[src/rtl/audio_i2s_tx_pkg.sv]
// Shared audio constants and the frame-length helper, which the PSG-side
// sample-rate documentation also uses.
package audio_i2s_tx_pkg;

    localparam int unsigned SAMPLE_WIDTH      = 16;
    localparam int unsigned DEFAULT_BCK_HALF  = 4;
    localparam int unsigned DEFAULT_SLOT_BITS = 32;

    // clk cycles per stereo frame: two slots of slot_bits BCK periods each
    function automatic int unsigned frame_len(input int unsigned bck_half,
                                              input int unsigned slot_bits);
        return 2 * slot_bits * 2 * bck_half;
    endfunction

endpackage

[src/rtl/audio_i2s_tx.sv]
// Stereo Philips-I2S transmitter: paces the PSG with one next_sample strobe per
// frame, captures the sample pair at frame end and shifts it out MSB-first.
module audio_i2s_tx
    import audio_i2s_tx_pkg::*;
#(
    parameter int unsigned BCK_HALF  = DEFAULT_BCK_HALF,
    parameter int unsigned SLOT_BITS = DEFAULT_SLOT_BITS
) (
    input  logic                    clk,
    input  logic                    rst,
    input  logic                    enable,
    input  logic [SAMPLE_WIDTH-1:0] left_audio,
    input  logic [SAMPLE_WIDTH-1:0] right_audio,
    output logic                    next_sample,
    output logic                    i2s_lrck,
    output logic                    i2s_bck,
    output logic                    i2s_data
);

    localparam int unsigned FRAME   = frame_len(BCK_HALF, SLOT_BITS);
    localparam int unsigned CNT_W   = $clog2(FRAME);
    localparam int unsigned BCK_BIT = $clog2(BCK_HALF);
    localparam int unsigned FW_W    = 2 * SLOT_BITS;
    localparam int unsigned PAD_W   = SLOT_BITS - SAMPLE_WIDTH;

    localparam logic [CNT_W-1:0] CNT_LAST = CNT_W'(FRAME - 1);

    logic [CNT_W-1:0] cnt_q, cnt_d;
    logic [FW_W-1:0]  shift_q, shift_d;
    logic             data_q, data_d;
    logic             strobe_q, strobe_d;
    logic [FW_W-1:0]  frame_word;
    logic             frame_end;
    logic             slot_end;

    always_comb begin
        frame_word = {left_audio, {PAD_W{1'b0}}, right_audio, {PAD_W{1'b0}}};
        frame_end  = (cnt_q == CNT_LAST);
        // Last cycle of a BCK period, i.e. the cycle before BCK falls
        slot_end   = &cnt_q[BCK_BIT:0];

        cnt_d    = cnt_q + CNT_W'(1);
        shift_d  = shift_q;
        data_d   = data_q;
        strobe_d = (cnt_q == '0);

        if (frame_end) begin
            // Slot 0 carries a zero: the one-BCK Philips delay after LRCK
            shift_d = frame_word;
            data_d  = 1'b0;
        end else if (slot_end) begin
            data_d  = shift_q[FW_W-1];
            shift_d = {shift_q[FW_W-2:0], 1'b0};
        end
    end

    always_ff @(posedge clk) begin
        if (rst || !enable) begin
            cnt_q    <= '0;
            shift_q  <= '0;
            data_q   <= 1'b0;
            strobe_q <= 1'b0;
        end else begin
            cnt_q    <= cnt_d;
            shift_q  <= shift_d;
            data_q   <= data_d;
            strobe_q <= strobe_d;
        end
    end

    assign next_sample = strobe_q;
    assign i2s_bck     = cnt_q[BCK_BIT];
    assign i2s_lrck    = cnt_q[CNT_W-1];
    assign i2s_data    = data_q;

endmodule
[config.mk]
export PLATFORM = ihp-sg13g2
export DESIGN_NAME = audio_i2s_tx
export DESIGN_NICKNAME = d
export VERILOG_FILES = /design/src/rtl/audio_i2s_tx_pkg.sv /design/src/rtl/audio_i2s_tx.sv
export SDC_FILE = /design/constraint.sdc
export NUM_CORES = 1
export LEC_CHECK = 0
export ABC_CLOCK_PERIOD_IN_PS = 1260
export BUFFER_PORTS_ARGS = -buffer_cell sg13g2_buf_2
export CORE_MARGIN = 20
export CORE_UTILIZATION = 57
export CTS_CLUSTER_SIZE = 8
export DETAILED_ROUTE_END_ITERATION = 8
export PLACE_DENSITY = 0.81
export SLEW_MARGIN = 0
export SYNTH_ARGS = -nofsm -noshare
export SYNTH_HDL_FRONTEND = slang
export SYNTH_SLANG_ARGS = --single-unit
[constraint.sdc]
create_clock -name clk -period 1.26 [get_ports clk]
set_input_delay 0.252 -clock clk [delete_from_list [all_inputs] [get_ports clk]]
set_output_delay 0.252 -clock clk [all_outputs]
set_load 0.1 [all_outputs]
==> out/results.txt, run 1 <==
Lkg Pwr: 177 nW
Largest net degree at the start of global routing: 17
Peak VDD IR: 8.32 mV
# setup viols final: 0
Final Non-Filler Cells: 442
IO Port Bufs: 38
DRT Pass-1 Iters: 4
R2r setup slk: 0.10 ns
Num CTS Buffers: 17
Worst-Margin Slew: 0.216 ns
Synth Area per Inst: 17.4 sq um
CP Launch Type: flip-flop
Wl on Metal2: 4870 um
Hold Violations, Final: 0
WP data required: 1.46 ns
Final #Nets: 464
Drt drc: 0
Netlist area before placement: 5190 sq um
R2R depth: 5
Slew Viols, Final: 0
Placed insts: 410
Number of max-fanout violations in the final report: 1
Crit. End Element: flip-flop
Metal3 WL: 3360 um
TNS Setup: 0 ns
Vias in the first global route: 2382
CTS tree: built
Max capacitance violation total: 0
Setup CP Type: reg -> reg
Vert. Die Dim: 135 um
Ant. Diodes: 0
Status: finished, violations left
Synth warn: 1
Area of the multi-input gates: 1870 sq um
Fillers: 391
Die width: 135 um
WP data arrival: 1.36 ns
Period minus WS final: 1.16 ns
Commonest non-fill, non-tap cells in the layout: 97 x nand3_1, 69 x nand2_1, 59 x tiehi
RSZ-0062 raised after global routing: no
Hold endpoint: shift_q[16]
Synth Instances: 299
Fin Clk Skew: 0.00500 ns
Initial core utilization: 0.602
CTS root buffer: buf_4
Routability cong.: 0.496
Hold Crit Class: in -> reg
Period utilisation layout: 0.919
Placeable Area: 8620 sq um
# Taps: 0
Share of cells above drive strength 1: 0.158
CTS clk-pin slew, worst paths: 0.03 ns
Site Rows: 24
Yosys cell types: 21
Register bit total from synthesis: 59
FF-to-FF Start: cnt_q[4]
Grt total ovfl: 0
Commonest non-fill, non-tap cell in the layout: nand3_1
Max-slew headroom: 0.914
Initial DRC Count: 142
Metal4 wire length: 172 um
Synth-to-Final Area Change: 22.4%
Register Area: 2890 sq um
Initial antenna violation count: 0
Avg WL per Cell: 19.0 um
DP HPWL: 6390 um
Via count: 2343
First-pass GRT wire length: 14000 um
# IOs: 39
Post-route ant nets: 0
Fin util: 0.737
F_max: 864 MHz
Failing checks: max-fanout violations
Sequential cell area fraction in the yosys report: 0.557
GRT Total Usage: 0.0694
Crit path max fanout: 8
Final wirelength: 8400 um
Clock Path Buffers: 2
Die area: 18300 sq um
Clock Sinks: 59
Hold_sp: right_audio[0]
Vias per inst: 5.30
WHS Path Cells: 3
PD cells: 668 nW/um^2
Clock latency on the worst-skew pair: 0.33 ns
Worst r2r dst: shift_q[53]
Htree depth: 4
## routing by layer
| metal | part of all wire | global-route usage | up-vias |
|---|---|---|---|
| Metal5 | 0 | 0 | - |
| Metal4 | 0.020 | 0 | 0 |
| Metal3 | 0.40 | 0.100 | 37 |
| Metal2 | 0.58 | 0.188 | 1024 |
| Metal1 | - | - | 1282 |
## metrics by stage
stage | hold slack (ns) | total power [W] | worst slack [ns] | cell area [sq um]
5_1_grt | 0.0737 | 0.00436 | 0.00204 | 6350
6_report | 0.0910 | 0.00424 | 0.102 | 6350
3_3_place_gp | 0.274 | 0.00265 | 0.0763 | 5860
3_5_place_dp | 0.278 | 0.00265 | 0.0634 | 5860
4_1_cts | 0.0783 | 0.00427 | 0.0737 | 6350
2_1_floorplan | 0.260 | 0.00262 | 0.0768 | 5610
## flip-flops by register name, summed over array words and instances (netlist names)
| signal | count |
|---|---|
| cnt_q | 9 |
| next_sample | 1 |
| i2s_data | 1 |
| shift_q | 48 |
## final cells by class
class	count	share of cell area
Clock buffer	27	0.0731
Timing Repair Buffer	79	0.106
Clock inverter	5	0.00428
Tie cell	59	0.0674
Multi-Input combinational cell	213	0.294
Sequential cell	59	0.455
## report_power, final
part           internal [W]  switching, W
Sequential          0.00254    0.00000240
Combinational     0.0000358     0.0000567
Clock               0.00105      0.000555
## logic make-up (layout without fill, tap and decap cells)
kind of cell    Yosys count  count (layout)  share of synthesized area
flops                    59              59                      0.557
buf+inv                  26             111                     0.0825
xor+xnor                  8               8                     0.0224
compound gates           17              17                     0.0297
simple gates            188             188                      0.307
other cells               1              59                    0.00140
## critical path: stages (launching register included)
cell      delay (ns)
dfrbpq_1        0.23
and4_1          0.21
and4_1          0.27
buf_2           0.16
nand3_1         0.11
nand3_1         0.07
## Yosys cell counts
| cell type | count | area [sq um] |
|---|---|---|
| dfrbpq_1 | 59 | 2890 |
| a21oi_1 | 17 | 154 |
| and2_1 | 1 | 9.07 |
| nand2b_1 | 1 | 9.07 |
| tiehi | 1 | 7.26 |
| nand2_1 | 69 | 501 |
| xor2_1 | 5 | 72.6 |
| buf_4 | 6 | 87.1 |
| xnor2_1 | 3 | 43.5 |
| nor2_2 | 1 | 10.9 |
| nand2b_2 | 1 | 14.5 |
| buf_2 | 9 | 81.6 |
| buf_16 | 3 | 136 |
| nand3_1 | 97 | 880 |
| nor4_1 | 2 | 21.8 |
| and4_1 | 2 | 29.0 |
| buf_8 | 4 | 94.3 |
| and3_1 | 2 | 25.4 |
| nor2_1 | 10 | 72.6 |
| nand4_1 | 2 | 21.8 |
| buf_1 | 4 | 29.0 |
## worst max path at each step
stage                         from           to  slack, ns  cells after the start
final                     cnt_q[4]  shift_q[53]       0.10                      5
after global routing      cnt_q[1]  shift_q[52]      0.002                      6
after CTS                 cnt_q[4]  shift_q[24]       0.07                      5
after detailed placement       rst  shift_q[51]       0.06                      7
after global placement         rst  shift_q[25]       0.08                      7
after floorplan           cnt_q[2]  shift_q[57]       0.08                      7
## what timing repair did
action | in CTS | in global routing
setup buffers | 0 | 0
hold buffers | 0 | 0
gates resized for setup | 0 | 2
endpoints found under the setup margin | 0 | 8
Power figures use the tool's default switching activity.
==> run 2, diff against run 1 <==
--- a/config.mk
+++ b/config.mk
@@ -7,11 +7,14 @@
 export LEC_CHECK = 0
 export ABC_CLOCK_PERIOD_IN_PS = 1260
 export BUFFER_PORTS_ARGS = -buffer_cell sg13g2_buf_2
+export CELL_PAD_IN_SITES_DETAIL_PLACEMENT = 1
+export CELL_PAD_IN_SITES_GLOBAL_PLACEMENT = 2
+export CORE_ASPECT_RATIO = 1.5
 export CORE_MARGIN = 20
-export CORE_UTILIZATION = 57
+export CORE_UTILIZATION = 39
 export CTS_CLUSTER_SIZE = 8
 export DETAILED_ROUTE_END_ITERATION = 8
-export PLACE_DENSITY = 0.81
+export PLACE_DENSITY_LB_ADDON = 0.1
 export SLEW_MARGIN = 0
 export SYNTH_ARGS = -nofsm -noshare
 export SYNTH_HDL_FRONTEND = slang
==> constraint.sdc (replaced) <==
create_clock -name clk -period 1.26 [get_ports clk]
set_input_delay 0.126 -clock clk [delete_from_list [all_inputs] [get_ports clk]]
set_output_delay 0.126 -clock clk [all_outputs]
set_load 0.1 [all_outputs]
==> out/results.txt, run 2 (synthesis results as in run 1) <==
Status: finished, violations left
Failing checks: max-fanout violations
Vias in the first global route: 2588 (+8.6%)
Period minus WS final: 1.17 ns (+0.0122 ns)
Final #Nets: 505 (+8.8%)
CTS root buffer: buf_4
WP data required: 1.46 ns (about the same)
CTS tree: built
Top flop regs: shift_q x48, cnt_q x9
Worst r2r dst: shift_q[21]
First-pass GRT wire length: 16000 um (+15%)
Htree depth: 4 (unchanged)
Die area: 24300 sq um (+33%)
DP HPWL: 7480 um (+17%)
Slew Viols, Final: 0 (unchanged)
WHS Path Cells: 3 (unchanged)
Clock Sinks: 59 (unchanged)
Site Rows: 36 (+50%)
Crit. End Element: flip-flop
Hold_sp: left_audio[11]
Via count: 2384 (+1.7%)
Final wirelength: 9960 um (+19%)
Largest net degree at the start of global routing: 17 (unchanged)
Final Non-Filler Cells: 483 (+9.3%)
Lkg Pwr: 354 nW (+100%)
Clock latency on the worst-skew pair: 0.33 ns (about the same)
Ant. Diodes: 0 (unchanged)
Vias per inst: 4.94 (-6.9%)
Initial DRC Count: 81 (-43%)
Worst-Margin Slew: 0.218 ns (+0.00205 ns)
Share of cells above drive strength 1: 0.159 (+0.00105)
Overall power: 0.00434 W (+2.2%)
Placed insts: 421 (+2.7%)
# setup viols final: 0 (unchanged)
Final hold slack: 0.00240 ns (-0.0886 ns)
Avg WL per Cell: 20.6 um (+8.5%)
WP data arrival: 1.37 ns (about the same)
Setup CP Type: reg -> reg
# IOs: 39 (unchanged)
R2R depth: 6 (+1)
Clock Path Buffers: 2 (unchanged)
Metal3 WL: 3700 um (+10%)
Initial core utilization: 0.408 (-0.195)
Vert. Die Dim: 181 um (+34%)
TNS Setup: 0 ns (unchanged)
RSZ-0062 raised after global routing: no
# Taps: 0 (unchanged)
Hold Violations, Final: 0 (unchanged)
F_max: 855 MHz (-1.0%)
Post-route ant nets: 0 (unchanged)
Metal4 wire length: 7 um (-96%)
PD cells: 621 nW/um^2 (-7.1%)
Hold endpoint: shift_q[59]
Hold Crit Class: in -> reg
Initial antenna violation count: 0 (unchanged)
CP Launch Type: flip-flop
Commonest non-fill, non-tap cell in the layout: nand3_1
GRT Total Usage: 0.0596 (-0.00971)
Crit path max fanout: 8 (unchanged)
Fin Clk Skew: 0.00487 ns (-0.000131 ns)
Routability cong.: 0.496 (-0.12%)
IO Port Bufs: 38 (unchanged)
Number of max-fanout violations in the final report: 1 (unchanged)
FF-to-FF Start: cnt_q[6]
Max reg flops: 48 (unchanged)
Wl on Metal2: 6250 um (+28%)
Drt drc: 0 (unchanged)
Uppermost layer routed: Metal4
Synth-to-Final Area Change: 34.6%
R2r setup slk: 0.09 ns (about the same)
Die width: 134 um (-0.91%)
CTS clk-pin slew, worst paths: 0.03 ns (about the same)
DRT Pass-1 Iters: 4 (unchanged)
Period utilisation layout: 0.928 (+0.00971)
Max capacitance violation total: 0 (unchanged)
Num CTS Buffers: 17 (unchanged)
Grt total ovfl: 0 (unchanged)
Placeable Area: 12700 sq um (+48%)
Max-slew headroom: 0.913 (about the same)
Peak VDD IR: 4.40 mV (-47%)
Largest Register: shift_q
Commonest non-fill, non-tap cells in the layout: 97 x nand3_1, 69 x nand2_1, 59 x tiehi
Fillers: 870 (+120%)
[run 2: changes by cell type in the layout (fill, tap and decap cells not counted), sizes merged]
cell,change
buf,+12
dlygate4sd3,+29
[run 2: routing by layer]
metal | up-vias | global-route usage
Metal1 | 1361 | -
Metal2 | 1019 | 0.169
Metal3 | 4 | 0.0800
Metal4 | 0 | 0
Metal5 | - | 0
[run 2: how the worst max path moves through the flow]
stage,from,to,slack [ns],cells past startpoint
6_report,cnt_q[6],shift_q[21],0.09,6
5_1_grt,cnt_q[6],shift_q[21],0.002,6
4_1_cts,cnt_q[6],shift_q[21],0.01,5
3_5_place_dp,cnt_q[6],shift_q[24],0.04,5
3_3_place_gp,cnt_q[1],shift_q[59],0.07,5
2_1_floorplan,cnt_q[2],shift_q[57],0.08,7
[run 2: final cells by class]
type	count	area (sq um)	share of cell area
Sequential cell	59	2890	0.414
Multi-Input combinational cell	213	1870	0.267
Timing Repair Buffer	120	1310	0.187
Clock buffer	27	464	0.0665
Tie cell	59	428	0.0613
Clock inverter	5	27.2	0.00390
[run 2: critical path: stages, from the launching register on]
cell and delay, ns:
dfrbpq_1 0.21, and4_1 0.21, nand4_1 0.19, buf_4 0.15, buf_4 0.10, nand3_1 0.07, nand3_1 0.10
[run 2: per-stage QoR]
step	setup WS (ns)	utilization	area [sq um]
2_1_floorplan	0.0768	-	5610
3_3_place_gp	0.0734	0.471	5990
3_5_place_dp	0.0387	0.472	6010
4_1_cts	0.0131	0.545	6940
5_1_grt	0.00196	0.549	6990
6_report	0.0903	0.549	6990
[run 2: what timing repair did]
| action | CTS | global route |
|---|---|---|
| endpoints found under the setup margin | 0 | 30 |
| hold buffers | 27 | 2 |
| setup buffers | 0 | 1 |
| gates resized for setup | 0 | 3 |
| hold endpoints to repair | 27 | 2 |
[run 2: where the power goes]
| part | internal [W] | switching, W |
|---|---|---|
| clock network | 0.00106 | 0.000586 |
| logic | 0.0000871 | 0.0000660 |
| registers | 0.00254 | 0.00000190 |
| total | 0.00368 | 0.000654 |
==> run 3, diff against run 2 <==
--- a/config.mk
+++ b/config.mk
@@ -6,7 +6,7 @@
 export NUM_CORES = 1
 export LEC_CHECK = 0
 export ABC_CLOCK_PERIOD_IN_PS = 1260
-export BUFFER_PORTS_ARGS = -buffer_cell sg13g2_buf_2
+export BUFFER_PORTS_ARGS = -buffer_cell sg13g2_buf_4
 export CELL_PAD_IN_SITES_DETAIL_PLACEMENT = 1
 export CELL_PAD_IN_SITES_GLOBAL_PLACEMENT = 2
 export CORE_ASPECT_RATIO = 1.5
==> out/results.txt, run 3 (synthesis results as in run 1) <==
Ant. Diodes: 0 (unchanged)
Drt drc: 0 (unchanged)
# Taps: 0 (unchanged)
Slowest cell on the critical path: dfrbpq_1
RSZ-0062 raised after global routing: no
Slew Viols, Final: 0 (unchanged)
Clock power frac: 0.374 (-0.005)
Grt total ovfl: 0 (unchanged)
Worst r2r dst: shift_q[20]
Synth-to-Final Area Change: 37.9%
Crit path depth: 6 (unchanged)
Clock Path Buffers: 2 (unchanged)
Register Area: 2900 sq um (+0.13%)
Largest Register: shift_q
Sequential share of power: 0.585 (about the same)
FF-to-FF Start: cnt_q[6]
GR peak layer: Metal2
R2r setup slk: 0.1 ns (about the same)
# setup viols final: 0 (unchanged)
Hold Violations, Final: 0 (unchanged)
DP HPWL: 7200 um (-3.7%)
Metal3 Use GR: 0.0821 (+0.00206)
Critical-path cell list: and4_1 > and4_1 > buf_2 > buf_4 > nand3_1 > nand3_1
Worst-Margin Slew: 0.191 ns (-0.0263 ns)
Worst path top cell family by delay: simple AND/OR/NAND/NOR gates
Vias in the first global route: 2631 (+1.7%)
Setup CP Type: reg -> reg
Max-slew headroom: 0.924 (+0.0105)
Commonest non-fill, non-tap cell in the layout: nand3_1
Clock Sinks: 59 (unchanged)
Failing checks: max-fanout violations
Final hold slack: 0.0192 ns (+0.0168 ns)
Initial DRC Count: 86 (+6.2%)
Via count: 2352 (-1.3%)
Worst path bufs/invs: 2 (unchanged)
Hold Crit Class: in -> reg
Initial antenna violation count: 0 (unchanged)
Area of the multi-input gates: 1870 sq um (about the same)
Crit path max fanout: 8 (unchanged)
Share of cells above drive strength 1: 0.165 (+0.00548)
WP data required: 1.47 ns (about the same)
CTS root buffer: buf_4
First-pass GRT wire length: 15700 um (-2.2%)
GR Util Metal2: 0.162 (-0.00647)
Top flop regs: shift_q x48, cnt_q x9
Peak VDD IR: 5.53 mV (+26%)
Largest net degree at the start of global routing: 17 (unchanged)
Metal4 wire length: 27 um (+290%)
Final Cell Area: 7160 sq um (+2.4%)
CTS clk-pin slew, worst paths: 0.03 ns (about the same)
Final wirelength: 9600 um (-3.6%)
Net load switching power: 0.000640 W (-2.2%)
Die area: 24300 sq um (unchanged)
DRT Pass-1 Iters: 4 (unchanged)
Post-route ant nets: 0 (unchanged)
Wl on Metal2: 6050 um (-3.3%)
PD cells: 608 nW/um^2 (-2.1%)
Routability cong.: 0.492 (-0.81%)
IO Port Bufs: 38 (unchanged)
CP Launch Type: flip-flop
Crit. End Element: flip-flop
Site Rows: 36 (unchanged)
Num CTS Buffers: 17 (unchanged)
Final #Nets: 495 (-2.0%)
Crit. Startpoint: cnt_q[6]
Setup WS post-layout: 0.0981 ns (+0.00782 ns)
Max reg flops: 48 (unchanged)
Combinational fraction of design power: 0.041 (+0.006)
Htree depth: 4 (unchanged)
Metal3 WL: 3530 um (-4.7%)
Commonest non-fill, non-tap cells in the layout: 97 x nand3_1, 69 x nand2_1, 59 x tiehi
TNS Setup: 0 ns (unchanged)
Placeable Area: 12700 sq um (unchanged)
Int Power: 0.00371 W (+0.70%)
Max incr delay on CP: 0.21 ns (about the same)
Status: finished, violations left
Sw frac: 0.147 (-0.00366)
Vias per inst: 4.97 (+0.74%)
GRT Total Usage: 0.0588 (-0.000834)
R2R depth: 6 (unchanged)
F_max: 861 MHz (+0.67%)
Post-CTS Setup Inserts: 0 (unchanged)
Initial core utilization: 0.408 (unchanged)
Number of max-fanout violations in the final report: 1 (unchanged)
Metal4 global-route usage: 0 (unchanged)
Lkg Pwr: 349 nW (-1.5%)
Area after DPL: 6150 sq um (+2.4%)
Fin Clk Skew: 0.00443 ns (-0.000438 ns)
Avg WL per Cell: 20.3 um (-1.6%)
Die width: 134 um (unchanged)
Max capacitance violation total: 0 (unchanged)
Vert. Die Dim: 181 um (unchanged)
Fillers: 867 (-0.34%)
Critical Path Sink: shift_q[20]
Pre-CTS WS: 0.0511 ns (+0.0124 ns)
Period utilisation layout: 0.922 (-0.00621)
CTS tree: built
WP data arrival: 1.37 ns (about the same)
Period minus WS final: 1.16 ns (-0.00782 ns)
# IOs: 39 (unchanged)
Clock latency on the worst-skew pair: 0.33 ns (about the same)
## run 3: cell types whose count changed in the layout (fill, tap and decap cells not counted), sizes merged
cell / before / now
dlygate4sd3: 29 / 31
buf: 118 / 106
## run 3: layout make-up
class | count | share of cell area
flip-flops and latches | 59 | 0.405
multi-input cells | 213 | 0.261
repair buffers | 110 | 0.206
clock buffers | 27 | 0.0649
tie cells | 59 | 0.0598
clock inverters | 5 | 0.00380
## run 3: how the worst min path moves through the flow
stage,startpoint,endpoint,slack [ns],depth (start not counted)
3_5_place_dp,shift_q[16],shift_q[16],0.28,2
5_1_grt,left_audio[7],shift_q[55],0.02,3
4_1_cts,left_audio[12],shift_q[60],0.001,3
3_3_place_gp,shift_q[16],shift_q[16],0.27,2
2_1_floorplan,right_audio[0],shift_q[16],0.23,2
6_report,left_audio[7],shift_q[55],0.02,3
## run 3: through the flow
| stage | utilization | power (W) | instances |
|---|---|---|---|
| 2_1_floorplan | - | 0.00262 | 357 |
| 3_3_place_gp | 0.483 | 0.00268 | 410 |
| 3_5_place_dp | 0.483 | 0.00268 | 410 |
| 4_1_cts | 0.560 | 0.00438 | 472 |
| 5_1_grt | 0.562 | 0.00449 | 473 |
| 6_report | 0.562 | 0.00435 | 473 |
## run 3: what timing repair did
action	CTS	global route
endpoints found under the hold margin	30	1
resized for setup	0	6
hold buffers	30	1
endpoints found under the setup margin	0	26
## run 3: power by group through the flow
stage / sequential (W) / clock (W) / combinational (W)
6_report: 0.00254 / 0.00163 / 0.000180
5_1_grt: 0.00254 / 0.00175 / 0.000195
4_1_cts: 0.00254 / 0.00166 / 0.000175
3_5_place_dp: 0.00257 / 0 / 0.000117
3_3_place_gp: 0.00257 / 0 / 0.000117
2_1_floorplan: 0.00257 / 0 / 0.0000430
## run 3: worst register-to-register path, stage delays in order, from the launching register on
cell and delay (ns):
dfrbpq_1 0.21, and4_1 0.21, and4_1 0.21, buf_2 0.13, buf_4 0.13, nand3_1 0.10
nand3_1 0.06
## run 3: per-layer routing
layer   vias to the layer above  part of all wire
Metal1                     1345                 -
Metal2                     1001              0.63
Metal3                        6              0.37
Metal4                        0            0.0028
Metal5                        -                 0
